--- config.mk ---
export PLATFORM = ihp-sg13g2
export DESIGN_NAME = alu_req_scheduler
export DESIGN_NICKNAME = d
export VERILOG_FILES = /design/src/rtl/alu_req_scheduler_pkg.sv /design/src/rtl/alu_req_scheduler_rr_arb2.sv /design/src/rtl/alu_req_scheduler.sv
export SDC_FILE = /design/constraint.sdc
export NUM_CORES = 1
export LEC_CHECK = 0
export BUFFER_PORTS_ARGS = -buffer_cell sg13g2_buf_2
export CORE_ASPECT_RATIO = 1.5
export CORE_MARGIN = 35
export CORE_UTILIZATION = 30
export CTS_CLUSTER_DIAMETER = 40
export DETAILED_ROUTE_END_ITERATION = 12
export PLACE_DENSITY = 0.65
export SETUP_SLACK_MARGIN = 0.5
export SKIP_CTS_REPAIR_TIMING = 1
export SYNTH_ARGS = -nofsm -noshare
export SYNTH_HDL_FRONTEND = slang
export SYNTH_HIERARCHICAL = 1
export SYNTH_SLANG_ARGS = --single-unit
export TNS_END_PERCENT = 10
--- constraint.sdc ---
create_clock -name clk -period 2 [get_ports clk]
set_input_delay 0.3 -clock clk [delete_from_list [all_inputs] [get_ports clk]]
set_output_delay 0.3 -clock clk [all_outputs]
set_load 0.05 [all_outputs]
--- src/rtl/alu_req_scheduler_pkg.sv ---
// Shared types and constants for the two-requester ALU scheduler.
// State encoding, default widths and requester ids.
package alu_req_scheduler_pkg;

  localparam int DEF_WIDTH = 16;
  localparam int DEF_OPW   = 3;

  typedef enum logic [1:0] {
    IDLE = 2'd0,
    EXEC = 2'd1,
    RESP = 2'd2
  } state_e;

  localparam logic REQ0 = 1'b0;
  localparam logic REQ1 = 1'b1;

endpackage

--- src/rtl/alu_req_scheduler_rr_arb2.sv ---
// Two-way round-robin grant.
// The requester not served last wins a tie.
module rr_arb2
  import alu_req_scheduler_pkg::*;
(
  input  logic [1:0] req_i,
  input  logic       last_served_i,
  input  logic       enable_i,
  output logic [1:0] grant_o
);

  // One-hot grant, suppressed when not enabled
  always_comb begin
    grant_o = 2'b00;
    if (enable_i) begin
      if (req_i[0] && (!req_i[1] || last_served_i == REQ1))
        grant_o = 2'b01;
      else if (req_i[1])
        grant_o = 2'b10;
    end
  end

endmodule

--- src/rtl/alu_req_scheduler.sv ---
// Shares one combinational ALU between two requesters.
// One op in flight: accept, drive ALU, hold response.
module alu_req_scheduler
  import alu_req_scheduler_pkg::*;
#(
  parameter int WIDTH = DEF_WIDTH,
  parameter int OPW   = DEF_OPW,
  parameter int CNTW  = 16
) (
  input  logic             clk,
  input  logic             reset,
  input  logic             req0_valid,
  output logic             req0_ready,
  input  logic [OPW-1:0]   req0_opcode,
  input  logic [WIDTH-1:0] req0_a,
  input  logic [WIDTH-1:0] req0_b,
  output logic             rsp0_valid,
  input  logic             rsp0_ready,
  input  logic             req1_valid,
  output logic             req1_ready,
  input  logic [OPW-1:0]   req1_opcode,
  input  logic [WIDTH-1:0] req1_a,
  input  logic [WIDTH-1:0] req1_b,
  output logic             rsp1_valid,
  input  logic             rsp1_ready,
  output logic [WIDTH-1:0] rsp_data,
  output logic [OPW-1:0]   alu_opcode,
  output logic [WIDTH-1:0] alu_a,
  output logic [WIDTH-1:0] alu_b,
  input  logic [WIDTH-1:0] alu_result,
  output logic             busy,
  output logic [CNTW-1:0]  op_count
);

  state_e           state_q, state_d;
  logic             owner_q, owner_d;
  logic             last_q, last_d;
  logic [OPW-1:0]   op_q, op_d;
  logic [WIDTH-1:0] a_q, a_d;
  logic [WIDTH-1:0] b_q, b_d;
  logic [WIDTH-1:0] data_q, data_d;
  logic [1:0]       vld_q, vld_d;
  logic [CNTW-1:0]  cnt_q, cnt_d;
  logic [1:0]       grant;
  logic             rsp_take;

  rr_arb2 u_arb (
    .req_i         ({req1_valid, req0_valid}),
    .last_served_i (last_q),
    .enable_i      (state_q == IDLE),
    .grant_o       (grant)
  );

  assign req0_ready = grant[0];
  assign req1_ready = grant[1];
  assign rsp0_valid = vld_q[0];
  assign rsp1_valid = vld_q[1];
  assign rsp_data   = data_q;
  assign busy       = (state_q != IDLE);
  assign op_count   = cnt_q;

  assign alu_opcode = (state_q == EXEC) ? op_q : '0;
  assign alu_a      = (state_q == EXEC) ? a_q  : '0;
  assign alu_b      = (state_q == EXEC) ? b_q  : '0;

  assign rsp_take = owner_q ? rsp1_ready : rsp0_ready;

  // Next-state: accept, capture ALU result, wait for response take
  always_comb begin
    state_d = state_q;
    owner_d = owner_q;
    last_d  = last_q;
    op_d    = op_q;
    a_d     = a_q;
    b_d     = b_q;
    data_d  = data_q;
    vld_d   = vld_q;
    cnt_d   = cnt_q;
    unique case (state_q)
      IDLE: begin
        if (grant[1]) begin
          owner_d = REQ1;
          op_d    = req1_opcode;
          a_d     = req1_a;
          b_d     = req1_b;
          state_d = EXEC;
        end else if (grant[0]) begin
          owner_d = REQ0;
          op_d    = req0_opcode;
          a_d     = req0_a;
          b_d     = req0_b;
          state_d = EXEC;
        end
      end
      EXEC: begin
        data_d         = alu_result;
        vld_d[owner_q] = 1'b1;
        state_d        = RESP;
      end
      RESP: begin
        if (rsp_take) begin
          vld_d   = 2'b00;
          last_d  = owner_q;
          cnt_d   = cnt_q + CNTW'(1);
          state_d = IDLE;
        end
      end
      default: state_d = IDLE;
    endcase
  end

  // State and datapath registers
  always_ff @(posedge clk or posedge reset) begin
    if (reset) begin
      state_q <= IDLE;
      owner_q <= REQ0;
      last_q  <= REQ1;
      op_q    <= '0;
      a_q     <= '0;
      b_q     <= '0;
      data_q  <= '0;
      vld_q   <= 2'b00;
      cnt_q   <= '0;
    end else begin
      state_q <= state_d;
      owner_q <= owner_d;
      last_q  <= last_d;
      op_q    <= op_d;
      a_q     <= a_d;
      b_q     <= b_d;
      data_q  <= data_d;
      vld_q   <= vld_d;
      cnt_q   <= cnt_d;
    end
  end

endmodule

**After elaboration in Yosys (flattened, before gate mapping)**

Cells that the tools add are included.

- $add $sub $neg: 1
- $lt $le $gt $ge: 2
- Equality and inequality tests: 4
- Mux-type cells: 22
- Bitwise gates (word level): 1
- Reduce and logical (&&, ||, !) cells: 12

Operator list:

| cell | count |
|---|---|
| 16-bit two-way mux | 6 |
| 16-bit by 1-bit adder with 16-bit output, second input constant | 1 |
| 2-bit two-way mux | 6 |
| 3-bit two-way mux | 3 |
| 2-bit AND reduction | 4 |
| 2-bit case mux with 3 select lines | 1 |
| 2-bit nonzero test | 3 |
| 1-bit two-way mux | 4 |
| 2-bit case mux with 2 select lines | 1 |
| 3-bit inequality test, second input constant | 1 |
| 2-bit by 1-bit == test with 1-bit output, second input constant | 1 |
| 2-bit == test, second input constant | 1 |
| 1-bit logical AND | 2 |
| 2-bit zero test | 1 |
| 1-bit by 2-bit < comparator with 1-bit output, second input constant | 1 |
| 2-bit inequality test, second input constant | 1 |
| 2-bit OR | 1 |
| 1-bit demux with 1-bit select | 1 |
| 1-bit greater-or-equal comparator, second input constant | 1 |
| 1-bit zero test | 1 |
| 1-bit logical OR | 1 |

- Flip-flop bits (word level): 73
- Input bits: 92
- Output and inout bits: 72
- Word-level logic and storage cells: 51

**Longest topological paths before layout**

Gate-level depths: netlist of run 1.

- Depth after elaboration: 8
- Mapped depth: 9
- Gate-level depth less buffers: 6

**Hierarchy**

Netlist of run 1, hierarchy kept.

Modules (own cells, without submodules):

| module | instances | cells an instance | area each (µm²) | sequential area each (µm²) |
|---|---|---|---|---|
| alu_req_scheduler | 1 | 351 | 6248.8 | 3576.2 |
| rr_arb2 | 1 | 5 | 56.2 | 0.0 |

**Worst setup path after synthesis of run 1**

No wires, ideal clock.

- Path type: reg2reg
- From: register state_q[0]
- To: register a_q[0]
- Library setup time: 128 ps
- Data arrival time: 1225 ps
- Required time: 1872 ps
- Setup slack: 647 ps
- Stages on the path, launching flop included: 9
- Path buffers: 3
- Period minus slack after synthesis: 1353 ps
- Cells stage by stage: dfrbpq_1 -> nor2_1 -> nand2_2 -> a21oi_2 -> buf_1 -> o21ai_1 -> buf_2 -> buf_2 -> o21ai_1

- Longest elaborated chain between the ends: 4
- Elaborated cells between the ends (all ways): 5
- Classes of those cells: mux (2); reduce/logical (3)

RTL lines:

| what | RTL line | text |
|---|---|---|
| start, declared | alu_req_scheduler.sv:35 | `state_e state_q, state_d;` |
| start signal, assigned | alu_req_scheduler.sv:125 | `state_q <= state_d;` |
| 2-bit zero test * | alu_req_scheduler.sv:50 | `.enable_i (state_q == IDLE),` |
| 2-bit two-way mux * | alu_req_scheduler_rr_arb2.sv:15 | `if (enable_i) begin` |
| net req1_ready | alu_req_scheduler.sv:20 | `output logic req1_ready,` |
| 2-bit nonzero test (no line) | - |  |
| 2-bit AND reduction (no line) | - |  |
| end signal, assigned | alu_req_scheduler.sv:119 | `a_q <= '0;` |
| end signal, assigned | alu_req_scheduler.sv:129 | `a_q <= a_d;` |
| end, declared | alu_req_scheduler.sv:39 | `logic [WIDTH-1:0] a_q, a_d;` |

The timed path passes the listed nets; every way through them passes the cells marked *.
A chain may end at the register's enable or synchronous reset.

**Final worst setup path of run 1**

- From: register state_q[0]
- To: output alu_a[4]

- Longest elaborated chain between the ends: 2

RTL lines:

| what | RTL line | text |
|---|---|---|
| 2-bit by 1-bit == test with 1-bit output | alu_req_scheduler.sv:63 | `assign alu_a = (state_q == EXEC) ? a_q : '0;` |
| 16-bit two-way mux | alu_req_scheduler.sv:63 |  |
| end, declared | alu_req_scheduler.sv:28 | `output logic [WIDTH-1:0] alu_a,` |

No other way between the ends.

==> flow_summary.json, run 1 <==
{
  "fillCellCount": 1246,
  "netlist_instances": 356,
  "reg2reg_to": "b_q[13]",
  "die_h_um": 248,
  "power_per_cell_area_nw_per_um2": 763,
  "place_area_sq_um": 7940,
  "worst_ir_drop_vdd_v": 0.00976,
  "hp-start": "alu_result[6]",
  "first_pass_iters": 4,
  "synth_top_area_share": 0.567,
  "area_growth_pct": 44.0,
  "final_cells": 569,
  "whs_ns": 0.198,
  "period_share": 0.726,
  "dp_hpwl_mm": 15.2,
  "muxShareOfSynthArea": 0.0492,
  "combinationalPowerShare": 0.322,
  "power_frac_seq": 0.432,
  "endpoint_kind": "output pin",
  "layout_commonest_cell": "buf_2",
  "critPathArrivalTime_ns": 1.15,
  "cts_tree": "built",
  "reg2reg_slack_ns": 0.67,
  "synth-simple-area-share": 0.189,
  "cts_buffer_depth": 2,
  "drc": 0,
  "internal_power_mw": 4.85,
  "cts_buffers": 17,
  "grt_pass1_vias": 3192,
  "final_area_sq_um": 9080,
  "clock-root-buffer": "buf_8",
  "wl_per_cell_um": 31.5,
  "fin_crit_ns": 1.45,
  "cellLeakagePower_nw": 788,
  "startpoint_type": "flop",
  "h-tree-depth": 4,
  "regToRegStartpoint": "state_q[1]",
  "yosysSeqAreaShare": 0.567,
  "clk_latency_ns": 0.29,
  "synth_warnings": 4,
  "rr_worst_depth": 9,
  "synth_compound_area_frac": 0.116,
  "nNetsFinal": 656,
  "multi_input_area_sq_um": 2470,
  "gr-total-overflow": 0,
  "dieArea_sq_um": 46600,
  "synthTopCellsByArea": "dfrbpq_1 (57%), a21oi_1 (5.5%), o21ai_1 (5.3%)",
  "hold_path_depth": 2,
  "finalSetupViolations": 0,
  "slew_headroom": 0.813,
  "ios": 164,
  "finClkSkew_ns": 0.00319,
  "hold_violations": 0,
  "min_path_type": "in2reg",
  "clk_pin_slew_worst_paths_ns": 0.03,
  "die_w_um": 188,
  "routed-via-count": 3048,
  "std_cell_rows": 46,
  "start_util": 0.307,
  "antenna_found_initial": 0,
  "grt_pass1_wl_mm": 25.4,
  "synth_seq_cells": 73,
  "regArea_sq_um": 3580,
  "whs_endpoint": "rsp_data[6]",
  "tapCellCount": 0,
  "portBuffers": 163,
  "clkPwrFrac": 0.246,
  "drive_gt1_frac": 0.364,
  "via_per_inst": 5.36,
  "synth_area_leader_cell": "dfrbpq_1",
  "num_antenna_cells": 0,
  "grtUsageTotal": 0.0512,
  "grt_max_degree": 17,
  "violations": "max-fanout violations",
  "rsz0062_at_grt": "true",
  "drv_cap": 0,
  "synth_comb_area_leader": "simple AND/OR/NAND/NOR gates",
  "gp_congestion": 0.579,
  "cts.sinks": 73,
  "status": "finished, violations left",
  "switching_share": 0.300,
  "p_sw_mw": 2.08,
  "worst_pin_slew_ns": 0.469,
  "maxClockFrequency_ghz": 0.689,
  "worst-setup-path-type": "reg2out",
  "coreArea_sq_um": 20500,
  "critPathRequiredTime_ns": 1.70,
  "syn-mean-instance-area_sq_um": 17.7,
  "synth.distinct_cells": 27,
  "setup_tns_ns": 0,
  "synthXorXnorAreaFrac": 0.0368,
  "antenna_left": 0,
  "wirelength_mm": 17.9,
  "synth_area_sq_um": 6310,
  "drv_fanout": 1,
  "synth_nets": 448,
  "placedCellCount": 539,
  "cp_max_fo": 5,
  "initialDrtViolationCount": 134,
  "drv_slew": 0,
  "final_cell_mix": "buf_2 (144), dfrbpq_1 (72), nand2_1 (40), a21oi_1 (38), o21ai_1 (37)"
}
==> worst max path at each step <==
| stage | start | end | cells past startpoint |
|---|---|---|---|
| CTS | state_q[0] | alu_a[7] | 5 |
| global placement | state_q[0] | alu_a[7] | 5 |
| finish | state_q[0] | alu_a[4] | 5 |
| floorplan | state_q[0] | a_q[0] | 8 |
| detailed placement | state_q[0] | alu_a[7] | 5 |
| global route | state_q[0] | alu_a[7] | 5 |
==> power by group through the flow <==
stage	Combinational, mW	Clock [mW]	Sequential [mW]
after detailed placement	2.09	0	3.01
final	2.23	1.70	2.99
after floorplan	1.08	0	3.31
after global routing	2.43	1.80	3.05
after CTS	2.09	1.74	3.00
after global placement	2.06	0	3.00
==> state kept, by name (all words and copies together), names as in the netlist <==
signal and flops:
b_q 16, last_q 1, a_q 16, vld_q 2, state_q 2, rsp_data 16, owner_q 1, op_count 16
op_q 3
==> stage by stage <==
| step | power, mW | utilization | worst slack, ns |
|---|---|---|---|
| 2_1_floorplan | 4.39 | - | 0.647 |
| 3_3_place_gp | 5.05 | 0.387 | 0.411 |
| 3_5_place_dp | 5.10 | 0.387 | 0.376 |
| 4_1_cts | 6.83 | 0.425 | 0.0472 |
| 5_1_grt | 7.27 | 0.442 | 0.452 |
| 6_report | 6.93 | 0.442 | 0.548 |
==> cell type report <==
class	count	area share
Multi-Input combinational cell	248	0.273
Sequential cell	73	0.394
Timing Repair Buffer	213	0.240
Clock inverter	7	0.00420
Clock buffer	17	0.0825
Inverter	11	0.00679
==> synth_stat cells <==
library cell and count:
xnor2_1 10, nand4_1 4, mux2_1 16, mux2_2 1, nor2b_2 1, a21oi_2 2, buf_1 12, nand3_1 2
nand2_1 40, xor2_1 6, nand2_2 2, and4_1 2, buf_2 11, and3_1 1, a22oi_1 1, o21ai_1 37
inv_1 11, dfrbpq_1 73, buf_4 1, and2_1 36, nand2b_1 2, nor2b_1 36, nor3_1 3, a21o_1 1
nor4_2 1, a21oi_1 38, nor2_1 6
==> cells by family (layout without fill, tap and decap cells) <==
logic type,after synthesis,in the layout
AO/OA/AOI/OAI,79,79
AND/OR/NAND/NOR,136,136
buffers and inverters,35,248
XOR/XNOR,16,16
multiplexers,17,17
flip-flops,73,73
==> critical path, cell delays in order, from the launching register on <==
cell and delay (ns):
dfrbpq_2 0.20, nor2b_2 0.19, buf_8 0.12, buf_1 0.09, and2_1 0.10, buf_2 0.15
==> metal layers <==
metal / vias to the layer above / wire length (um) / track usage
Metal1: 1655 / - / -
Metal2: 1369 / 9840 / 0.127
Metal3: 24 / 7920 / 0.0823
Metal4: 0 / 177 / 0
Metal5: - / 0 / 0
Note: power is estimated with default switching activity, not from simulation.
==> inputs of run 2 (changes only) <==
==> constraint.sdc (replaced) <==
create_clock -name clk -period 1.4 [get_ports clk]
set_input_delay 0.21 -clock clk [delete_from_list [all_inputs] [get_ports clk]]
set_output_delay 0.21 -clock clk [all_outputs]
set_load 0.05 [all_outputs]
==> flow_summary.json, run 2 (same netlist as run 1, synthesis figures left out) <==
{
  "status": "finished, violations left",
  "violations": "max-fanout violations",
  "gr-total-overflow": 0,
  "first_pass_iters": 4,
  "preCtsSetupSlack_ns": 0.0543,
  "die_h_um": 248,
  "finClkSkew_ns": 0.0127,
  "slew_headroom": 0.901,
  "start_util": 0.307,
  "critPathBufInv": 4,
  "coreArea_sq_um": 20500,
  "antenna_found_initial": 0,
  "maxClockFrequency_ghz": 0.766,
  "grt_pass1_vias": 3210,
  "finalSetupViolations": 0,
  "critPathArrivalTime_ns": 1.10,
  "metal2_length_mm": 9.85,
  "area_growth_pct": 53.1,
  "cts_tree": "built",
  "nNetsFinal": 677,
  "drv_fanout": 1,
  "rsz0062_at_grt": "true",
  "critical-path-top-delay-family": "buffers and inverters",
  "worst_ir_drop_vdd_v": 0.0144,
  "portBuffers": 163,
  "cts_buffers": 17,
  "cp_max_fo": 5,
  "wirelength_mm": 18.4,
  "crit_chain": "nor2_2 > nand2_2 > a21oi_2 > buf_8 > buf_16 > buf_16 > buf_16",
  "cellLeakagePower_nw": 766,
  "cts_buffer_depth": 2,
  "grt_pass1_wl_mm": 25.8,
  "final_cell_mix": "buf_2 (140), dfrbpq_1 (71), nand2_1 (39), buf_1 (39)",
  "slowest_delay_ns": 0.19,
  "drc": 0,
  "worst_pin_slew_ns": 0.248,
  "layout_commonest_cell": "buf_2",
  "dp_hpwl_mm": 15.1,
  "startpoint_type": "flop",
  "place_area_sq_um": 8080,
  "routed-via-count": 3137,
  "gp_congestion": 0.583,
  "grt_max_degree": 17,
  "fin_crit_ns": 1.31,
  "finalPower_mw": 10.5,
  "wl_metal4_um": 148,
  "drv_cap": 0,
  "grtUsageTotal": 0.0516,
  "ios": 164,
  "std_cell_rows": 46,
  "dr.max_layer_used": "Metal4",
  "drv_slew": 0,
  "via_per_inst": 5.32,
  "hold_violations": 0,
  "tapCellCount": 0,
  "clock-root-buffer": "buf_8",
  "clk_pin_slew_worst_paths_ns": 0.03,
  "cts.sinks": 73,
  "initialDrtViolationCount": 160,
  "h-tree-depth": 4,
  "crit_top_cell": "buf_16",
  "setup_tns_ns": 0,
  "worst-setup-path-type": "reg2out",
  "num_antenna_cells": 0,
  "wl_per_cell_um": 31.2,
  "final_area_sq_um": 9650,
  "drive_gt1_frac": 0.390,
  "antenna_left": 0,
  "period_share": 0.933,
  "dieArea_sq_um": 46600,
  "die_w_um": 188,
  "min_path_type": "in2reg",
  "setup_slack_ns": 0.0939,
  "critPathRequiredTime_ns": 1.19,
  "critical_path.slowest_cell": "dfrbpq_2",
  "power_per_cell_area_nw_per_um2": 1080,
  "wl_metal3_mm": 8.41,
  "clk_latency_ns": 0.30,
  "endpoint_kind": "output pin"
}
## run 2: cell count changes in the layout (fill, tap and decap cells not counted), moves of 4 or more
cell	before	now
and2_1	36	32
and2_2	0	4
buf_1	34	39
buf_16	16	22
buf_2	144	140
buf_4	22	28
buf_8	14	22
## run 2: worst paths after layout
path	startpoint	end	slack, ns	cells after the start
worst max-delay path	state_q[0]	req1_ready	0.09	7
worst min-delay path	alu_result[0]	rsp_data[0]	0.11	2
worst max register to register	state_q[0]	a_q[4]	0.16	9
worst min register to register	op_count[15]	op_count[15]	0.28	1
max in group asynchronous	reset	rsp_data[9]	0.82	4
min in group asynchronous	reset	a_q[7]	0.27	3
## run 2: layout make-up
type / count / area, sq um
fillers: 1215 / 10900
flip-flops and latches: 73 / 3580
repair buffers: 234 / 2730
multi-input cells: 248 / 2490
clock buffers: 17 / 749
inverters: 11 / 65.3
clock inverters: 7 / 38.1
## run 2: metrics by stage
step                 util  hold slack (ns)  instances
global placement    0.393            0.268        553
floorplan               -            0.261        356
CTS                 0.432           0.0829        577
finish              0.470            0.108        590
detailed placement  0.393            0.267        553
global route        0.470           0.0697        590
## run 2: routing by layer
| layer | vias to the layer above | track usage |
|---|---|---|
| Metal5 | - | 0 |
| Metal1 | 1706 | - |
| Metal3 | 22 | 0.0849 |
| Metal4 | 0 | 0 |
| Metal2 | 1409 | 0.126 |
## run 2: power breakdown
group	total, mW	internal [mW]	switching (mW)
Combinational	3.73	1.65	2.08
Clock	2.44	1.72	0.722
Sequential	4.28	3.98	0.301
Total	10.5	7.35	3.11
